File: src/rtl/fir_seq_mac.sv
// fir_seq_mac: sequential single-MAC FIR engine.
// Each accepted sample is written into a private delay line. The block then
// walks NTAPS coefficients from the read port of the coefficient DPRAM, one
// per cycle, and emits one rounded, saturated output sample.
// Optional build macro FIR_SAT_CNT_EN adds an 8-bit sticky saturation counter
// output (sat_cnt).
module fir_seq_mac #(
    parameter int NTAPS     = 64,
    parameter int DATA_W    = 18,
    parameter int COEF_W    = 18,
    parameter int ACC_W     = 44,
    parameter int OUT_SHIFT = 17,
    parameter int BASE_ADDR = 0
) (
    input  logic                     clock,
    input  logic                     reset,
    input  logic signed [DATA_W-1:0] din,
    input  logic                     din_valid,
    output logic                     din_ready,
    output logic [6:0]               coef_addr,
    input  logic signed [COEF_W-1:0] coef_data,
    output logic signed [DATA_W-1:0] dout,
    output logic                     dout_valid
`ifdef FIR_SAT_CNT_EN
    ,
    output logic [7:0]               sat_cnt
`endif
);

    localparam int PW = DATA_W + COEF_W;
    localparam int KW = (NTAPS > 1) ? $clog2(NTAPS) : 1;
    localparam int RS = (OUT_SHIFT > 0) ? OUT_SHIFT - 1 : 0;
    localparam logic [KW-1:0] LAST_K = KW'(NTAPS - 1);
    localparam logic [6:0] BASE7 = 7'(BASE_ADDR);
    localparam logic signed [ACC_W-1:0] RND =
        (OUT_SHIFT > 0) ? (ACC_W'(1) << RS) : '0;
    localparam logic signed [ACC_W-1:0] SAT_MAX =
        {{(ACC_W-DATA_W+1){1'b0}}, {(DATA_W-1){1'b1}}};
    localparam logic signed [ACC_W-1:0] SAT_MIN =
        {{(ACC_W-DATA_W+1){1'b1}}, {(DATA_W-1){1'b0}}};

    typedef enum logic [1:0] {IDLE, MAC, FLUSH, OUT} state_t;

    state_t state, next_state;

    logic signed [DATA_W-1:0] delay [NTAPS];
    logic [KW-1:0]            wptr;
    logic [KW-1:0]            rd_idx;
    logic [KW-1:0]            k;
    logic signed [DATA_W-1:0] x_reg;
    logic                     mac_valid;
    logic signed [ACC_W-1:0]  acc;
    logic signed [ACC_W-1:0]  acc_sum;
    logic signed [ACC_W-1:0]  rounded;
    logic signed [ACC_W-1:0]  shifted;
    logic signed [PW-1:0]     x_ext;
    logic signed [PW-1:0]     c_ext;
    logic signed [PW-1:0]     prod;
    logic                     clamp_hi;
    logic                     clamp_lo;
    logic signed [DATA_W-1:0] sat_val;

    function automatic logic [KW-1:0] wrap_inc(input logic [KW-1:0] v);
        return (v == LAST_K) ? '0 : v + 1'b1;
    endfunction

    function automatic logic [KW-1:0] wrap_dec(input logic [KW-1:0] v);
        return (v == '0) ? LAST_K : v - 1'b1;
    endfunction

    // The coefficient address follows the tap counter, which rests at 0 when idle
    assign coef_addr = BASE7 + 7'(k);

    // Full-precision product of the aligned sample/coefficient pair, then the
    // running sum, rounding, shift and saturation of the final result
    always_comb begin
        x_ext    = {{COEF_W{x_reg[DATA_W-1]}}, x_reg};
        c_ext    = {{DATA_W{coef_data[COEF_W-1]}}, coef_data};
        prod     = x_ext * c_ext;
        acc_sum  = acc + {{(ACC_W-PW){prod[PW-1]}}, prod};
        rounded  = acc_sum + RND;
        shifted  = rounded >>> OUT_SHIFT;
        clamp_hi = shifted > SAT_MAX;
        clamp_lo = shifted < SAT_MIN;
        if (clamp_hi)
            sat_val = SAT_MAX[DATA_W-1:0];
        else if (clamp_lo)
            sat_val = SAT_MIN[DATA_W-1:0];
        else
            sat_val = shifted[DATA_W-1:0];
    end

    // State register
    always_ff @(posedge clock) begin
        if (reset)
            state <= IDLE;
        else
            state <= next_state;
    end

    // Next-state logic and handshake outputs
    always_comb begin
        next_state = state;
        din_ready  = 1'b0;
        dout_valid = 1'b0;
        case (state)
            IDLE: begin
                din_ready = !reset;
                if (din_valid && !reset)
                    next_state = MAC;
            end
            MAC: begin
                if (k == LAST_K)
                    next_state = FLUSH;
            end
            FLUSH: next_state = OUT;
            OUT: begin
                dout_valid = 1'b1;
                next_state = IDLE;
            end
            default: next_state = IDLE;
        endcase
    end

    // Datapath: delay line write, tap walk, sample alignment and accumulation.
    // wptr names the slot the next sample lands in; rd_idx walks backwards
    // from the newest sample so that x[n-k] lines up with h[k].
    always_ff @(posedge clock) begin
        if (reset) begin
            for (int i = 0; i < NTAPS; i++)
                delay[i] <= '0;
            wptr      <= '0;
            rd_idx    <= '0;
            k         <= '0;
            x_reg     <= '0;
            mac_valid <= 1'b0;
            acc       <= '0;
            dout      <= '0;
        end else begin
            mac_valid <= (state == MAC);
            case (state)
                IDLE: begin
                    if (din_valid) begin
                        delay[wptr] <= din;
                        rd_idx      <= wptr;
                        wptr        <= wrap_inc(wptr);
                        acc         <= '0;
                        k           <= '0;
                    end
                end
                MAC: begin
                    x_reg  <= delay[rd_idx];
                    rd_idx <= wrap_dec(rd_idx);
                    k      <= wrap_inc(k);
                    if (mac_valid)
                        acc <= acc_sum;
                end
                FLUSH: begin
                    acc  <= acc_sum;
                    dout <= sat_val;
                end
                default: ;
            endcase
        end
    end

`ifdef FIR_SAT_CNT_EN
    // Sticky count of outputs that had to be clamped
    always_ff @(posedge clock) begin
        if (reset)
            sat_cnt <= '0;
        else if (state == FLUSH && (clamp_hi || clamp_lo) && sat_cnt != 8'hFF)
            sat_cnt <= sat_cnt + 8'd1;
    end
`endif

endmodule

File: config.mk
export PLATFORM = asap7
export DESIGN_NAME = fir_seq_mac
export DESIGN_NICKNAME = d
export VERILOG_FILES = /design/src/rtl/fir_seq_mac.sv
export SDC_FILE = /design/constraint.sdc
export NUM_CORES = 2
export LEC_CHECK = 0
export CORE_MARGIN = 1.2
export CORE_UTILIZATION = 60
export CORNER = TC
export CTS_CLUSTER_SIZE = 28
export DETAILED_ROUTE_END_ITERATION = 7
export DONT_BUFFER_PORTS = 1
export PLACE_DENSITY = 0.77
export SLEW_MARGIN = 40
export SYNTH_ARGS = -nofsm -noshare
export SYNTH_HDL_FRONTEND = slang
export SYNTH_SLANG_ARGS = --single-unit
File: constraint.sdc
# times in ps, capacitances in fF
create_clock -name clock -period 2240 [get_ports clock]
set_input_delay 560 -clock clock [delete_from_list [all_inputs] [get_ports clock]]
set_output_delay 560 -clock clock [all_outputs]
set_load 2 [all_outputs]
==> impl_metrics.json <==
{
  "totalWireLength_mm": 24.80,
  "internal_power_mw": 2.497,
  "die_area_mm2": 0.002106,
  "gp_congestion": 0.6111,
  "irDropWorstVdd_mv": 7.767,
  "async_flop_share_pct": 0,
  "hold_path_class": "flop to flop",
  "multi_input_area_um2": 680.4,
  "switching_share_pct": 43.35,
  "setup_viol": 0,
  "dp.cells": 8612,
  "drive_gt1_share_pct": 39.38,
  "first_global_vias": 69780,
  "initial_core_util_pct": 60.52,
  "placed_area_mm2": 0.001106,
  "htreeDepth": 3,
  "row_count": 160,
  "nFillCells": 9133,
  "setup.worst_path.class": "input pin to flop",
  "drc": 0,
  "ant_nets": 0,
  "first_pass_iters": 4,
  "cts_buffer_depth": 3,
  "slew_violations": 0,
  "cp-startpoint": "coef_data[1]",
  "slew_headroom_pct": 30.88,
  "root_buffer": "BUFx16f",
  "cts_setup_buffers": 0,
  "holdBufCountCts": 0,
  "grt_overflow_total": 0,
  "syn-cell-area_mm2": 0.001135,
  "cp-end-kind": "flop",
  "cts_resized": 0,
  "cts.clk_slew.worst_paths_ps": 16,
  "p_seq_share_pct": 15.9,
  "path_max_fanout": 23,
  "critical-path-max-stage-delay_ps": 125,
  "fin_area_mm2": 0.001159,
  "clk-insertion-delay-late_ps": 101,
  "synth_seq_cells": 1253,
  "skew_ps": 15.74,
  "rsz0062_at_grt": "false",
  "p_leak_nw": 1227,
  "hold_viol": 0,
  "ios": 66,
  "cts_made_buffers": 70,
  "timing.rr.start": "x_reg[17]",
  "final_cells": 8790,
  "finalPower_mw": 4.410,
  "synth_fp_nets": 9260,
  "seq_area_um2": 365.5,
  "tightest_slew_ps": 221.2,
  "status": "finished, final reports clean",
  "post-route-min-period_ps": 1821,
  "wl_per_cell_um": 2.821,
  "n_antenna_cell": 0,
  "arrival_ps": 1900,
  "top_regs": "delay x1152, acc x44",
  "timing.setup.tns_ps": 0,
  "grt_usage_pct": 13.77,
  "die_w_um": 45.89,
  "grt_start_max_net_pins": 219,
  "cap_violations": 0,
  "cp.required_ps": 2319,
  "clock.fmax_ghz": 0.5492,
  "combPwrFrac_pct": 70.5,
  "syn2layout_area_growth_pct": 2.151,
  "avgSynthCellArea_um2": 0.1272,
  "synthFlopType": "DFFHQNx1",
  "power_frac_clock_pct": 13.6,
  "crit_top_cell": "FAx1",
  "dp_hpwl_mm": 15.86,
  "min_from": "acc[9]",
  "layout.nets": 8673,
  "cts_tree": "done",
  "ys_warn_count": 1,
  "cts_sinks": 1253,
  "coreArea_mm2": 0.001876,
  "regMostFlops": "delay",
  "synth-seq-area-share_pct": 32.19,
  "via_count": 78100,
  "p_sw_mw": 1.912,
  "yosysUniqueCellTypes": 48,
  "largest_register_ffs": 1152,
  "slowest_stage": "FAx1",
  "powerDensity_mw_per_mm2": 3804,
  "drtIter0Drc": 1619,
  "period_share_pct": 81.29,
  "portBuffers": 0,
  "syn_inst": 8926,
  "grt_pass1_wl_mm": 38.02,
  "fp.dieH_um": 45.89,
  "cp-start-kind": "input pin",
  "vias_per_cell": 8.885
}
[synthesized netlist by cell type, types with 27 or more instances]
| library cell | instances | area [um^2] |
|---|---|---|
| NAND2x1 | 173 | 15.13 |
| OA211x2 | 340 | 39.66 |
| AOI21x1 | 27 | 3.149 |
| XNOR2x2 | 164 | 26.30 |
| AOI211x1 | 30 | 5.249 |
| INVx1 | 610 | 26.68 |
| BUFx2 | 838 | 61.09 |
| FAx1 | 295 | 60.22 |
| OR2x2 | 231 | 20.21 |
| DFFHQNx1 | 1253 | 365.4 |
| AO21x1 | 971 | 84.94 |
| AND4x1 | 28 | 2.858 |
| AND2x2 | 816 | 71.38 |
| OR4x1 | 38 | 3.878 |
| NOR2x1 | 87 | 7.611 |
| AND3x1 | 100 | 8.748 |
| XOR2x2 | 96 | 15.40 |
| AO32x1 | 49 | 5.715 |
| AO31x2 | 29 | 6.765 |
| OA21x2 | 1203 | 122.8 |
| OR3x1 | 172 | 15.05 |
| OAI21x1 | 1161 | 135.4 |
| MAJx2 | 72 | 9.448 |
[path summary, 6_finish.rpt]
kind | to | slack, ps | cells past startpoint
hold reg to reg | acc[9] | 53 | 1
setup reg to reg | dout[1] | 730 | 33
hold / removal | acc[9] | 53 | 1
setup / recovery | dout[1] | 419 | 32
[metrics by stage]
stage / hold WS, ps / worst slack (ps) / utilization, %
floorplan: 50.46 / 379.0 / -
global placement: 51.84 / 341.8 / 58.42
detailed placement: 52.58 / 332.1 / 58.98
CTS: 52.59 / 448.1 / 60.98
global route: 54.19 / 388.1 / 61.82
finish: 52.81 / 419.1 / 61.82
[layout make-up]
cell class,count,area share [%]
inverter,611,2.323
multi-input combinational,6212,58.69
timing repair buffer,190,3.219
tie,1,0.003772
sequential,1253,31.52
clock buffer,103,3.042
tap,401,1.009
clock inverter,19,0.1949
[cell families (layout without fill, tap and decap cells)]
family,Yosys count,after routing,synth area share (%)
AO/OA/AOI/OAI,3891,3891,36.75
flip-flops,1253,1253,32.19
buffers and inverters,1460,923,7.856
XOR/XNOR,268,268,3.797
adder cells (fa/ha/maj),367,367,6.138
other,1,1,0.003854
AND/OR/NAND/NOR,1686,1686,13.26
[power by group through the flow]
stage | clock [mW] | sequential [mW] | combinational, mW
final | 0.598 | 0.703 | 3.11
after global routing | 0.617 | 0.703 | 3.22
after CTS | 0.599 | 0.705 | 3.08
after detailed placement | 0 | 0.727 | 3.07
after global placement | 0 | 0.727 | 3.04
after floorplan | 0 | 0.719 | 2.81
[layout by cell type (no fill, tap or decap), types with 20 or more instances in the layout]
| cell | count |
|---|---|
| DFFHQNx1 | 1249 |
| OA21x2 | 1203 |
| OAI21x1 | 1161 |
| AO21x1 | 971 |
| AND2x2 | 816 |
| INVx1 | 605 |
| OA211x2 | 340 |
| FAx1 | 295 |
| OR2x2 | 231 |
| NAND2x1 | 173 |
| OR3x1 | 172 |
| XNOR2x2 | 164 |
| AND3x1 | 100 |
| BUFx24 | 97 |
| XOR2x2 | 96 |
| NOR2x1 | 87 |
| BUFx3 | 78 |
| MAJx2 | 72 |
| AO32x1 | 49 |
| OR4x1 | 38 |
| AOI211x1 | 30 |
| AO31x2 | 29 |
| AND4x1 | 28 |
| BUFx16f | 28 |
| AOI21x1 | 27 |
| OAI22x1 | 23 |
| BUFx10 | 22 |
| BUFx4f | 20 |
[worst max-delay path, delay by kind of cell]
| kind | cells | cell delay, ps |
|---|---|---|
| adder cells (fa/ha/maj) | 9 | 530 |
| AND/OR/NAND/NOR | 10 | 414 |
| AO/OA/AOI/OAI | 5 | 161 |
| XOR/XNOR | 4 | 139 |
| buffers and inverters | 4 | 73 |
[per-layer routing]
metal	global-route usage (%)	vias up	wire length, um
M7	0.01835	-	3
M5	1.922	4	462
M3	29.27	4897	12610
M2	32.73	44280	8774
M1	-	28620	-
M4	2.810	293	2941
M6	0	2	1
Note: power is estimated with default switching activity, not from simulation.
